File: config.mk
export PLATFORM = asap7
export DESIGN_NAME = sys_bus_arbiter
export DESIGN_NICKNAME = d
export VERILOG_FILES = /design/src/rtl/sys_bus_arbiter.sv
export SDC_FILE = /design/constraint.sdc
export NUM_CORES = 1
export LEC_CHECK = 0
export ABC_CLOCK_PERIOD_IN_PS = 980
export BUFFER_PORTS_ARGS = -buffer_cell BUFx4_ASAP7_75t_R
export CAP_MARGIN = 30
export CORE_MARGIN = 0.75
export CORE_UTILIZATION = 50
export CORNER = TC
export DETAILED_ROUTE_END_ITERATION = 8
export PLACE_DENSITY = 0.83
export SETUP_SLACK_MARGIN = 50.0
export SYNTH_ARGS = -nofsm -noshare
export SYNTH_HDL_FRONTEND = slang
export SYNTH_SLANG_ARGS = --single-unit
export TNS_END_PERCENT = 5
File: constraint.sdc
# times in ps, capacitances in fF
create_clock -name clk -period 980 [get_ports clk]
set_input_delay 196 -clock clk [delete_from_list [all_inputs] [get_ports clk]]
set_output_delay 196 -clock clk [all_outputs]
set_load 5 [all_outputs]
File: src/rtl/sys_bus_arbiter.sv
// Multi-master request/grant/acknowledge arbiter in front of the single sys_bus port.
// Fixed-priority or round-robin selection, multi-cycle slaves via bus_ready, per-transaction timeout.
module sys_bus_arbiter #(
    parameter int unsigned N_MASTERS   = 2,
    parameter int unsigned ADDR_W      = 64,
    parameter int unsigned DATA_W      = 64,
    parameter int unsigned CTRL_W      = 3,
    parameter int unsigned RR_MODE     = 0,
    parameter int unsigned TIMEOUT_CYC = 16,
    parameter int unsigned GID_W       = $clog2(N_MASTERS)
) (
    input  logic                          clk,
    input  logic                          rst,
    input  logic [N_MASTERS-1:0]          m_req,
    input  logic [N_MASTERS*CTRL_W-1:0]   m_rd_ctrl,
    input  logic [N_MASTERS*CTRL_W-1:0]   m_wr_ctrl,
    input  logic [N_MASTERS*ADDR_W-1:0]   m_addr,
    input  logic [N_MASTERS*DATA_W-1:0]   m_din,
    output logic [DATA_W-1:0]             m_dout,
    output logic [N_MASTERS-1:0]          m_ack,
    output logic                          m_err,
    output logic [N_MASTERS-1:0]          m_stall,
    output logic [CTRL_W-1:0]             bus_rd_ctrl,
    output logic [CTRL_W-1:0]             bus_wr_ctrl,
    output logic [ADDR_W-1:0]             bus_addr,
    output logic [DATA_W-1:0]             bus_din,
    input  logic [DATA_W-1:0]             bus_dout,
    input  logic                          bus_ready,
    output logic                          busy,
    output logic [GID_W-1:0]              grant_id
);

    localparam int unsigned CNT_W   = $clog2(TIMEOUT_CYC + 1) > 0 ? $clog2(TIMEOUT_CYC + 1) : 1;
    localparam bit          TO_EN   = (TIMEOUT_CYC != 0);
    localparam logic [CNT_W-1:0] TO_LAST = TO_EN ? CNT_W'(TIMEOUT_CYC - 1) : '0;

    typedef enum logic [1:0] {
        S_IDLE = 2'd0,
        S_BUSY = 2'd1,
        S_DONE = 2'd2
    } state_t;

    state_t                 r_state;
    logic [GID_W-1:0]       r_gid;
    logic [GID_W-1:0]       r_ptr;
    logic [CNT_W-1:0]       r_cnt;
    logic [DATA_W-1:0]      r_dout;
    logic [N_MASTERS-1:0]   r_ack;
    logic                   r_err;
    logic                   r_busy;
    logic [CTRL_W-1:0]      r_bus_rd;
    logic [CTRL_W-1:0]      r_bus_wr;
    logic [ADDR_W-1:0]      r_bus_addr;
    logic [DATA_W-1:0]      r_bus_din;

    logic [N_MASTERS-1:0]   w_elig;
    logic                   w_any;
    logic [GID_W-1:0]       w_win;
    int unsigned            w_dist;
    int unsigned            w_best;
    logic [CTRL_W-1:0]      w_sel_rd;
    logic [CTRL_W-1:0]      w_sel_wr;
    logic [ADDR_W-1:0]      w_sel_addr;
    logic [DATA_W-1:0]      w_sel_din;
    logic [N_MASTERS-1:0]   w_gnt_oh;

    // A request only counts when it carries an actual read or write code.
    for (genvar gi = 0; gi < N_MASTERS; gi++) begin : g_elig
        assign w_elig[gi] = m_req[gi] &
                            ((|m_rd_ctrl[gi*CTRL_W +: CTRL_W]) | (|m_wr_ctrl[gi*CTRL_W +: CTRL_W]));
    end

    // Winner = eligible master with the smallest distance from the priority origin.
    always_comb begin
        w_any  = 1'b0;
        w_win  = '0;
        w_dist = 0;
        w_best = N_MASTERS;
        for (int i = 0; i < N_MASTERS; i++) begin
            if (RR_MODE != 0)
                w_dist = (unsigned'(i) + N_MASTERS - 1 - 32'(r_ptr)) % N_MASTERS;
            else
                w_dist = unsigned'(i);
            if (w_elig[i] && (w_dist < w_best)) begin
                w_best = w_dist;
                w_win  = GID_W'(i);
                w_any  = 1'b1;
            end
        end
    end

    always_comb begin
        w_sel_rd   = '0;
        w_sel_wr   = '0;
        w_sel_addr = '0;
        w_sel_din  = '0;
        for (int i = 0; i < N_MASTERS; i++) begin
            if (w_win == GID_W'(i)) begin
                w_sel_rd   = m_rd_ctrl[i*CTRL_W +: CTRL_W];
                w_sel_wr   = m_wr_ctrl[i*CTRL_W +: CTRL_W];
                w_sel_addr = m_addr[i*ADDR_W +: ADDR_W];
                w_sel_din  = m_din[i*DATA_W +: DATA_W];
            end
        end
    end

    always_comb begin
        w_gnt_oh = '0;
        for (int i = 0; i < N_MASTERS; i++) begin
            w_gnt_oh[i] = (r_gid == GID_W'(i));
        end
    end

    // Arbitration FSM: IDLE picks a winner, BUSY holds the bus, DONE is the one-cycle ack slot.
    always_ff @(posedge clk or posedge rst) begin
        if (rst) begin
            r_state    <= S_IDLE;
            r_gid      <= '0;
            r_ptr      <= GID_W'(N_MASTERS - 1);
            r_cnt      <= '0;
            r_dout     <= '0;
            r_ack      <= '0;
            r_err      <= 1'b0;
            r_busy     <= 1'b0;
            r_bus_rd   <= '0;
            r_bus_wr   <= '0;
            r_bus_addr <= '0;
            r_bus_din  <= '0;
        end else begin
            case (r_state)
                S_IDLE: begin
                    r_ack <= '0;
                    r_err <= 1'b0;
                    if (w_any) begin
                        r_bus_rd   <= w_sel_rd;
                        r_bus_wr   <= w_sel_wr;
                        r_bus_addr <= w_sel_addr;
                        r_bus_din  <= w_sel_din;
                        r_gid      <= w_win;
                        r_ptr      <= w_win;
                        r_cnt      <= '0;
                        r_busy     <= 1'b1;
                        r_state    <= S_BUSY;
                    end
                end
                S_BUSY: begin
                    if (bus_ready) begin
                        r_dout     <= bus_dout;
                        r_ack      <= w_gnt_oh;
                        r_err      <= 1'b0;
                        r_bus_rd   <= '0;
                        r_bus_wr   <= '0;
                        r_bus_addr <= '0;
                        r_bus_din  <= '0;
                        r_busy     <= 1'b0;
                        r_state    <= S_DONE;
                    end else if (TO_EN && (r_cnt == TO_LAST)) begin
                        r_dout     <= '0;
                        r_ack      <= w_gnt_oh;
                        r_err      <= 1'b1;
                        r_bus_rd   <= '0;
                        r_bus_wr   <= '0;
                        r_bus_addr <= '0;
                        r_bus_din  <= '0;
                        r_busy     <= 1'b0;
                        r_state    <= S_DONE;
                    end else if (TO_EN) begin
                        r_cnt <= r_cnt + CNT_W'(1);
                    end
                end
                S_DONE: begin
                    r_ack   <= '0;
                    r_err   <= 1'b0;
                    r_state <= S_IDLE;
                end
                default: begin
                    r_ack   <= '0;
                    r_err   <= 1'b0;
                    r_busy  <= 1'b0;
                    r_state <= S_IDLE;
                end
            endcase
        end
    end

    assign m_dout      = r_dout;
    assign m_ack       = r_ack;
    assign m_err       = r_err;
    assign m_stall     = m_req & ~r_ack;
    assign bus_rd_ctrl = r_bus_rd;
    assign bus_wr_ctrl = r_bus_wr;
    assign bus_addr    = r_bus_addr;
    assign bus_din     = r_bus_din;
    assign busy        = r_busy;
    assign grant_id    = r_gid;

endmodule

; After elaboration in Yosys (flattened, before gate mapping)
; Index checks and enable logic that the tools add are counted.
[word_totals]
regBits = 210
in_bits = 337
[op_classes]
n_addsub = 1
magnitude_cmp = 1
eq_ne = 7
mux = 39
bitwise_logic = 8
n_reduce_logical = 14
[ops]
columns = cell, count
row1 = 64-bit two-way mux, 7
row2 = 64-bit case mux with 2 select lines, 2
row3 = "1-bit by 32-bit < comparator with 1-bit output, first input constant", 1
row4 = 3-bit two-way mux, 6
row5 = 5-bit two-way mux, 3
row6 = 2-bit two-way mux, 7
row7 = 3-bit case mux with 2 select lines, 2
row8 = 3-bit OR reduction, 4
row9 = 5-bit case mux with 2 select lines, 1
row10 = 1-bit two-way mux, 9
row11 = "2-bit inequality test, second input constant", 3
row12 = 2-bit AND reduction, 3
row13 = 3-bit AND reduction, 2
row14 = "5-bit by 1-bit adder with 5-bit output, second input constant", 1
row15 = "5-bit by 4-bit == test with 1-bit output, second input constant", 1
row16 = 2-bit case mux with 2 select lines, 1
row17 = 4-bit AND reduction, 1
row18 = 2-bit nonzero test, 2
row19 = "3-bit inequality test, second input constant", 1
row20 = 1-bit case mux with 3 select lines, 1
row21 = 1-bit bitwise AND, 2
row22 = 2-bit bitwise AND, 1
row23 = "2-bit by 1-bit == test with 1-bit output, second input constant", 1
row24 = "2-bit == test, second input constant", 1
row25 = 5 further kinds, 7

; Logic depth before layout (Yosys ltp)
; Gate-level depths: netlist of the first run.
[depth]
word_depth = 10
mapped_depth = 8

; Worst setup path before layout of the first run
; No wires, ideal clock.
[synth_timing]
path_kind = input to register
start = in m_wr_ctrl[3]
end = reg r_bus_addr[0] (netlist: bus_addr[0])
setup_time_ps = 18.6
arrival_ps = 416.2
t_required_ps = 961.4
path_slack_ps = 545.2
stages = 8
n_path_buf = 3
path_cell_list = OR4x1 OAI21x1 BUFx2 AO21x1 BUFx3 BUFx2 AND3x1 OR2x2
[synth_between]
elab_chain_cells = 8
[synth_lines]
columns = element, line_no
row1 = from (decl), 16  ; input logic [N_MASTERS*CTRL_W-1:0] m_wr_ctrl,
row2 = 3-bit OR reduction *, 70  ; ((|m_rd_ctrl[gi*CTRL_W +: CTRL_W]) | (|m_wr_ctrl[gi*CTRL_W +: CTRL_W]));
row3 = 1-bit bitwise OR *, 70
row4 = 1-bit bitwise AND *, 69  ; assign w_elig[gi] = m_req[gi] &
row5 = 1-bit logical AND *, 84  ; if (w_elig[i] && (w_dist < w_best)) begin
row6 = 1-bit two-way mux, 84
row7 = 64-bit two-way mux, 98  ; if (w_win == GID_W'(i)) begin
row8 = 64-bit two-way mux, 134  ; if (w_any) begin
row9 = 64-bit case mux with 2 select lines, 130  ; case (r_state)
row10 = to (signal assigned), 137  ; r_bus_addr <= w_sel_addr;
row11 = to (decl), 53  ; logic [ADDR_W-1:0] r_bus_addr;
; Every way passes the cells marked *; elsewhere a longest branch is shown, timed or not. The select of a mux whose other input is x is not followed.
; A chain may end at the register's enable or synchronous reset.

; Worst setup path in the final report of the first run
[layout_timing]
start = in m_rd_ctrl[0]
end = reg r_bus_din[10] (netlist: bus_din[10])
[layout_between]
elab_chain_cells = 10
[layout_lines]
columns = element, line_no
row1 = from (decl), 15  ; input logic [N_MASTERS*CTRL_W-1:0] m_rd_ctrl,
row2 = 3-bit OR reduction *, 70
row3 = 1-bit bitwise OR *, 70
row4 = 1-bit bitwise AND *, 69
row5 = 2-bit two-way mux, 84
row6 = 1-bit by 32-bit < comparator with 1-bit output, 84
row7 = 1-bit logical AND, 84
row8 = 1-bit two-way mux, 84
row9 = 64-bit two-way mux, 98
row10 = 64-bit two-way mux, 134
row11 = 64-bit case mux with 2 select lines, 130
row12 = to (signal assigned), 138  ; r_bus_din <= w_sel_din;
row13 = to (decl), 54  ; logic [DATA_W-1:0] r_bus_din;
; Marked as above.

==> results of run 1 <==
## synthesized netlist by cell type, types with 3 or more instances
library cell,n,area [um2]
DFFASRHQNx1,210,79.6
AND3x1,137,12.0
AND2x2,4,0.350
OA211x2,135,15.7
INVx1,212,9.27
OR4x1,3,0.306
AO32x1,66,7.70
OAI21x1,5,0.583
AO21x1,3,0.262
BUFx3,13,1.14
BUFx2,93,6.78
OR2x2,138,12.1
OR3x1,136,11.9
## power groups by stage
stage | registers, mW | clock network [mW] | logic [mW]
global placement | 0.467 | 0 | 0.956
floorplan | 0.466 | 0 | 0.671
detailed placement | 0.469 | 0 | 0.963
global route | 0.469 | 0.244 | 1.00
CTS | 0.464 | 0.234 | 0.966
finish | 0.463 | 0.233 | 0.969
## sequential cells by signal, summed over array words and instances (netlist names)
register / cells
m_err: 1
m_ack: 2
bus_rd_ctrl: 3
grant_id: 1
r_cnt: 5
busy: 1
m_dout: 64
bus_din: 64
bus_wr_ctrl: 3
r_state: 2
bus_addr: 64
## layout make-up
class                      count  area [um2]
clock buffer                  43        7.04
clock inverter                 4       0.569
timing repair buffer         553        57.3
inverter                     212        9.32
fill                        1616        83.7
tap                          130        3.79
sequential                   210        79.6
multi-input combinational    638        62.3
tie                          210        9.19
## metrics by stage
step	util [%]	total power, mW
after floorplan	-	1.14
after global placement	70.5	1.42
after detailed placement	70.7	1.43
after CTS	73.1	1.66
after global routing	73.2	1.72
final	73.2	1.67
## placed cells by master (no fill, tap or decap), drive strengths merged
master	n
INV	215
TIEHI	210
OR4	3
AO22	2
NOR3	1
AND4	1
AO32	66
AND2	4
CKINVDC	1
AOI21	2
OA211	135
OA21	1
AND3	137
DFFASRHQN	210
OAI21	5
XOR2	1
AOI22	1
OR3	136
AO21	3
NAND2	2
OR2	138
BUF	596
## path summary, 6_finish.rpt
check | end | cells past startpoint | from | slack [ps]
setup / recovery | bus_din[10] | 8 | m_rd_ctrl[0] | 464
hold / removal | r_cnt[4] | 1 | r_cnt[4] | 55
setup reg to reg | m_dout[51] | 5 | r_state[0] | 536
hold reg to reg | r_cnt[4] | 1 | r_cnt[4] | 55
max in group asynchronous | bus_din[16] | 3 | rst | 697
min in group asynchronous | m_dout[5] | 2 | rst | 120
## layer usage
layer	track usage (%)	vias to the layer above	wire [um]
M1	-	5124	-
M2	32.3	7382	1380
M3	26.9	1493	2080
M4	8.31	343	909
M5	6.19	4	388
M6	0	0	0
M7	0	-	0
## cell families (layout without fill, tap and decap cells)
| group | after synthesis | in the layout | synth area share [%] |
|---|---|---|---|
| XOR/XNOR | 1 | 1 | 0.101 |
| AO/OA/AOI/OAI | 215 | 215 | 15.7 |
| AND/OR/NAND/NOR | 422 | 422 | 23.3 |
| other | 1 | 210 | 0.0274 |
| buffers and inverters | 320 | 812 | 11.0 |
| flip-flops | 210 | 210 | 50.0 |
==> summary.txt, run 1 <==
Run status
  – Run status: completed

Timing
  – Period utilization: a little over half
  – Unrepaired setup endpoints after global routing: no
  – Fmax: 1940 MHz
  – Post-route minimum period: approximately 520 ps
  – Slew @ Worst Pin: 250 ps
  – Clock skew: about 7.8 ps
  – Fin. Hold Viols: 0
  – Slew headroom: a little over a fifth
  – # setup viols final: 0
  – Final hold slack: roughly 55 ps
  – Total negative slack: 0 ps
  – Fin. max-slew vios: 0
  – Post-route setup slack: 464 ps

GRT
  – Largest net degree at the start of global routing: roughly 140
  – First-pass GRT wire length: between 7000 and 8000 um
  – Vias in the first global route: between 10000 and 15000
  – Overflow after GRT: 0
  – GR Util All Layers: 14.8%

Die
  – Starting Density: around half
  – Die X: roughly 19 um
  – Die Y-Extent: approximately 19 um
  – IO Count: roughly 540
  – Row count: 65
  – Die area: 374 um2
  – Core box area: around 310 um2

Power
  – Sw Pwr: 642 uW
  – Gate power share: 58.2%
  – Cell Pwr Density: approximately 7300 nW/um2
  – Internal: 1.02 mW
  – Static Leak: around 170 nW
  – Switching share of power: 38.6%
  – Maximum vdd ir drop: 2.73 mV
  – Sequential power share: around 28%
  – Fraction of power consumed by the clock network: approximately 14%

Detailed routing
  – 1st-iter DRT viols: a little under 600
  – DRC errors left: 0
  – Vias/cell: a little over 7
  – Remaining antenna violation count: 0
  – Via count: between 10000 and 15000
  – Routed wire length per instance: between 2 and 2.5 um
  – DR pass1 iterations: 4
  – Total Wirelength: 4750 um

Synthesis
  – FF+latch count, synth: 210
  – Post-Synthesis Cells: roughly 1200
  – Distinct cells, synth: 24
  – Synth warn: 1
  – Synth Area per Inst: 0.136 um2
  – Register area share after synthesis: 50.0%
  – Top FF cell, synth: DFFASRHQNx1
  – Cell Area, Synth: between 150 and 200 um2
  – Asr flop ratio synth: 100%

Setup path
  – Crit path largest cell delay: 84 ps
  – Worst EP arrival: approximately 600 ps
  – Setup CP Type: input pin to register
  – Critical path required time: around 1100 ps
  – CP max stage cell: OA21x2
  – Setup crit start kind: input pin
  – WP buf/inv: 3
  – Cell family with most CP delay: buffers and inverters
  – Crit. End Element: register
  – Cell Chain, Critical Path: BUFx4 -> OR4x1 -> OA21x2 -> BUFx3 -> BUFx24 -> OR3x1 -> OA211x2 -> OR2x2
  – CP Max Fanout: roughly 50

Clock network
  – Clock sink count: between 200 and 250
  – Root buf cell: BUFx4
  – Hold buffer count at cts: 0
  – Inserted Clock Buffers: 26
  – Setup Buffers After CTS: 0
  – Post-CTS resize count: 0
  – Clock buffer depth: 3
  – CTS tree: done
  – Clock latency on the worst-skew pair: roughly 100 ps
  – Clock transition at the registers of the reported paths: around 16 ps
  – H-tree levels: 1

Place
  – Gp weighted congestion: approximately 0.62
  – Port bufs: 541
  – DP HPWL: between 3000 and 4000 um
  – Placed instance count: 1952
  – Placed cell area: about 220 um2
  – Worst slack at placement: approximately 380 ps

Run
  – Max-cap violations: 0

Cells and area
  – Share of cells above drive strength 1: between 40% and 50%
  – Final nets: around 2200
  – Antenna cells: 0
  – Non-Filler Instances: 2000
  – Layout area overhead: 43.7%
  – Finished layout cell area: approximately 230 um2

Worst hold path
  – Min-delay worst type: register to register
Note: power is estimated with default switching activity, not from simulation.
==> inputs of run 2 (changes only) <==
Settings changed: ABC_CLOCK_PERIOD_IN_PS 980 to 470, CORE_UTILIZATION 50 to 45, PLACE_DENSITY 0.83 to 0.79.
Clock period 980 ps to 470 ps, I/O delays scaled along.
==> run 2 against run 1 <==
Effect of this change:
- combinational power up 110%
- sequential power up 110%
- core utilization down 7.6 points
- clock skew fell by 1.0 ps
- via count grew 0.79%
- die area grew 10%
- global-route usage down 1.2 points
- critical path type is now register to register
==> summary.txt, run 2 (synthesis results as in run 1) <==
Timing
  – Unrepaired setup endpoints after global routing: no (unchanged)
  – Post-route setup slack: 96.3 ps (was 464 ps)
  – Fin. Hold Viols: 0 (unchanged)
  – Fmax: around 2700 MHz
  – Slew @ Worst Pin: 284 ps (was 250 ps)
  – # setup viols final: 0 (unchanged)
  – Total negative slack: 0 ps (unchanged)
  – Slew headroom: 11.4% (was 21.9%)
  – Period utilization: 79.5%
  – Post-route minimum period: about 370 ps
  – Fin. max-slew vios: 0 (unchanged)
  – Final hold slack: 15.3 ps (was 55.2 ps)
  – Clock skew: 6.72 ps (was 7.75 ps)

Clock network
  – Clock sink count: 210 (unchanged)
  – Root buf cell: BUFx4 (unchanged)
  – Clock buffer depth: 3 (unchanged)
  – CTS tree: done (unchanged)
  – H-tree levels: 1 (unchanged)
  – Hold buffer count at cts: 0 (unchanged)
  – Clock transition at the registers of the reported paths: 16 ps (about the same)
  – Setup Buffers After CTS: 0 (unchanged)
  – Inserted Clock Buffers: 26 (unchanged)
  – Clock latency on the worst-skew pair: 97 ps (was 100 ps)
  – Post-CTS resize count: 0 (unchanged)

Place
  – Placed cell area: 222 um2 (was 221 um2)
  – Worst slack at placement: 83.1 ps (was 384 ps)
  – Gp weighted congestion: 0.614 (was 0.625)
  – Port bufs: 541 (unchanged)
  – DP HPWL: 3540 um (was 3430 um)

Cells and area
  – Most frequent cells in the layout: 544 x BUFx4, 211 x INVx1, 210 x DFFASRHQNx1, 210 x TIEHIx1, 138 x OR2x2 (unchanged)
  – Final nets: 2195 (was 2188)
  – Share of cells above drive strength 1: 47.3% (was 47.1%)
  – Layout area overhead: 44.1% (was 43.7%)
  – Finished layout cell area: 230 um2 (was 229 um2)
  – Antenna cells: 0 (unchanged)
  – Commonest non-fill, non-tap cell in the layout: BUFx4 (unchanged)

Detailed routing
  – Routed wire length per instance: 2.40 um (was 2.38 um)
  – Vias/cell: 7.17 (about the same)
  – DRC errors left: 0 (unchanged)
  – Via count: 14460 (was 14346)
  – Total Wirelength: 4850 um (was 4750 um)
  – Remaining antenna violation count: 0 (unchanged)
  – 1st-iter DRT viols: 490 (was 587)
  – DR pass1 iterations: 4 (unchanged)

GRT
  – First-pass GRT wire length: 7180 um (was 7000 um)
  – Vias in the first global route: 13238 (was 13138)
  – GR Layer Usage M4: 7.05% (was 8.31%)
  – M2 GRT Util: 30.0% (was 32.3%)
  – GR Layer Usage M3: 25.1% (was 26.9%)
  – Largest net degree at the start of global routing: 101 (was 137)
  – Overflow after GRT: 0 (unchanged)
  – Most used routing layer: M2 (unchanged)
  – GR Util All Layers: 13.6% (was 14.8%)

Setup path
  – Setup CP Type: register to register (was input pin to register)
  – CP most frequent cell: AND3x1
  – CP Max Fanout: 100 (was 51)
  – Critical path required time: 547 ps (was 1069 ps)
  – Crit. End Element: register (unchanged)
  – Setup crit start kind: register (was input pin)
  – Crit path largest cell delay: 81 ps (was 84 ps)
  – CP Launch Point: r_cnt[0] (was m_rd_ctrl[0])
  – Cell family with most CP delay: simple AND/OR/NAND/NOR gates (was buffers and inverters)
  – R2r startpoint: r_cnt[0] (was r_state[0])
  – Worst EP arrival: 451 ps (was 605 ps)
  – CP max stage cell: DFFASRHQNx1 (was OA21x2)
  – Cell Chain, Critical Path: NOR3x1 -> AND3x1 -> OAI21x1 -> BUFx6f -> AND3x1 -> OR2x2 (was BUFx4 -> OR4x1 -> OA21x2 -> BUFx3 -> BUFx24 -> OR3x1 -> OA211x2 -> OR2x2)
  – WP buf/inv: 1 (was 3)

Die
  – IO Count: 542 (unchanged)
  – Core box area: 350 um2 (was 313 um2)
  – Die X: 20.3 um (was 19.4 um)
  – Starting Density: 45.5% (was 51.0%)
  – Die area: 413 um2 (was 374 um2)
  – Die Y-Extent: 20.3 um (was 19.4 um)
  – Row count: 69 (was 65)

Power
  – Static Leak: 173 nW (about the same)
  – Maximum vdd ir drop: 5.56 mV (was 2.73 mV)
  – Cell Pwr Density: 15200 nW/um2 (was 7270 nW/um2)

Run
  – Max-cap violations: 0 (unchanged)

Run status
  – Run status: completed (unchanged)

Worst hold path
  – Min-delay worst type: input pin to asynchronous set/reset pin (was register to register)
-- run 2: where the power goes --
part           total [mW]  leakage (nW)  internal (mW)  switching [mW]
clock network       0.498          10.4          0.307           0.191
registers           0.966          35.7          0.885          0.0804
logic                2.02           127          0.961            1.06
total                3.49           173           2.15            1.33
-- run 2: routing by layer --
metal,vias to the layer above,wire length [um]
M1,5139,-
M2,7529,1500
M3,1473,2140
M4,319,847
M5,0,359
M6,0,0
M7,-,0
-- run 2: final cells by class --
type,count,area [um2]
clock buffer,48,7.63
fill,1821,120
tie,210,9.19
sequential,210,79.6
timing repair buffer,560,57.6
inverter,212,9.33
multi-input combinational,638,62.3
tap,138,4.02
-- run 2: stage by stage --
step | std cells | utilization (%) | total power [mW]
floorplan | 1378 | - | 2.37
global placement | 1968 | 63.4 | 2.98
detailed placement | 1968 | 63.4 | 2.99
CTS | 2016 | 65.6 | 3.49
global route | 2016 | 65.6 | 3.59
finish | 2016 | 65.6 | 3.49
-- run 2: worst paths after layout --
kind                          endpoint  slack, ps  cells after the start
max                        bus_din[40]         96                      6
min                        bus_din[58]         15                      2
max reg2reg                bus_din[40]         96                      6
min reg2reg                   r_cnt[4]         56                      1
max in group asynchronous   bus_din[7]        302                      3
min in group clk            m_dout[55]         27                      2
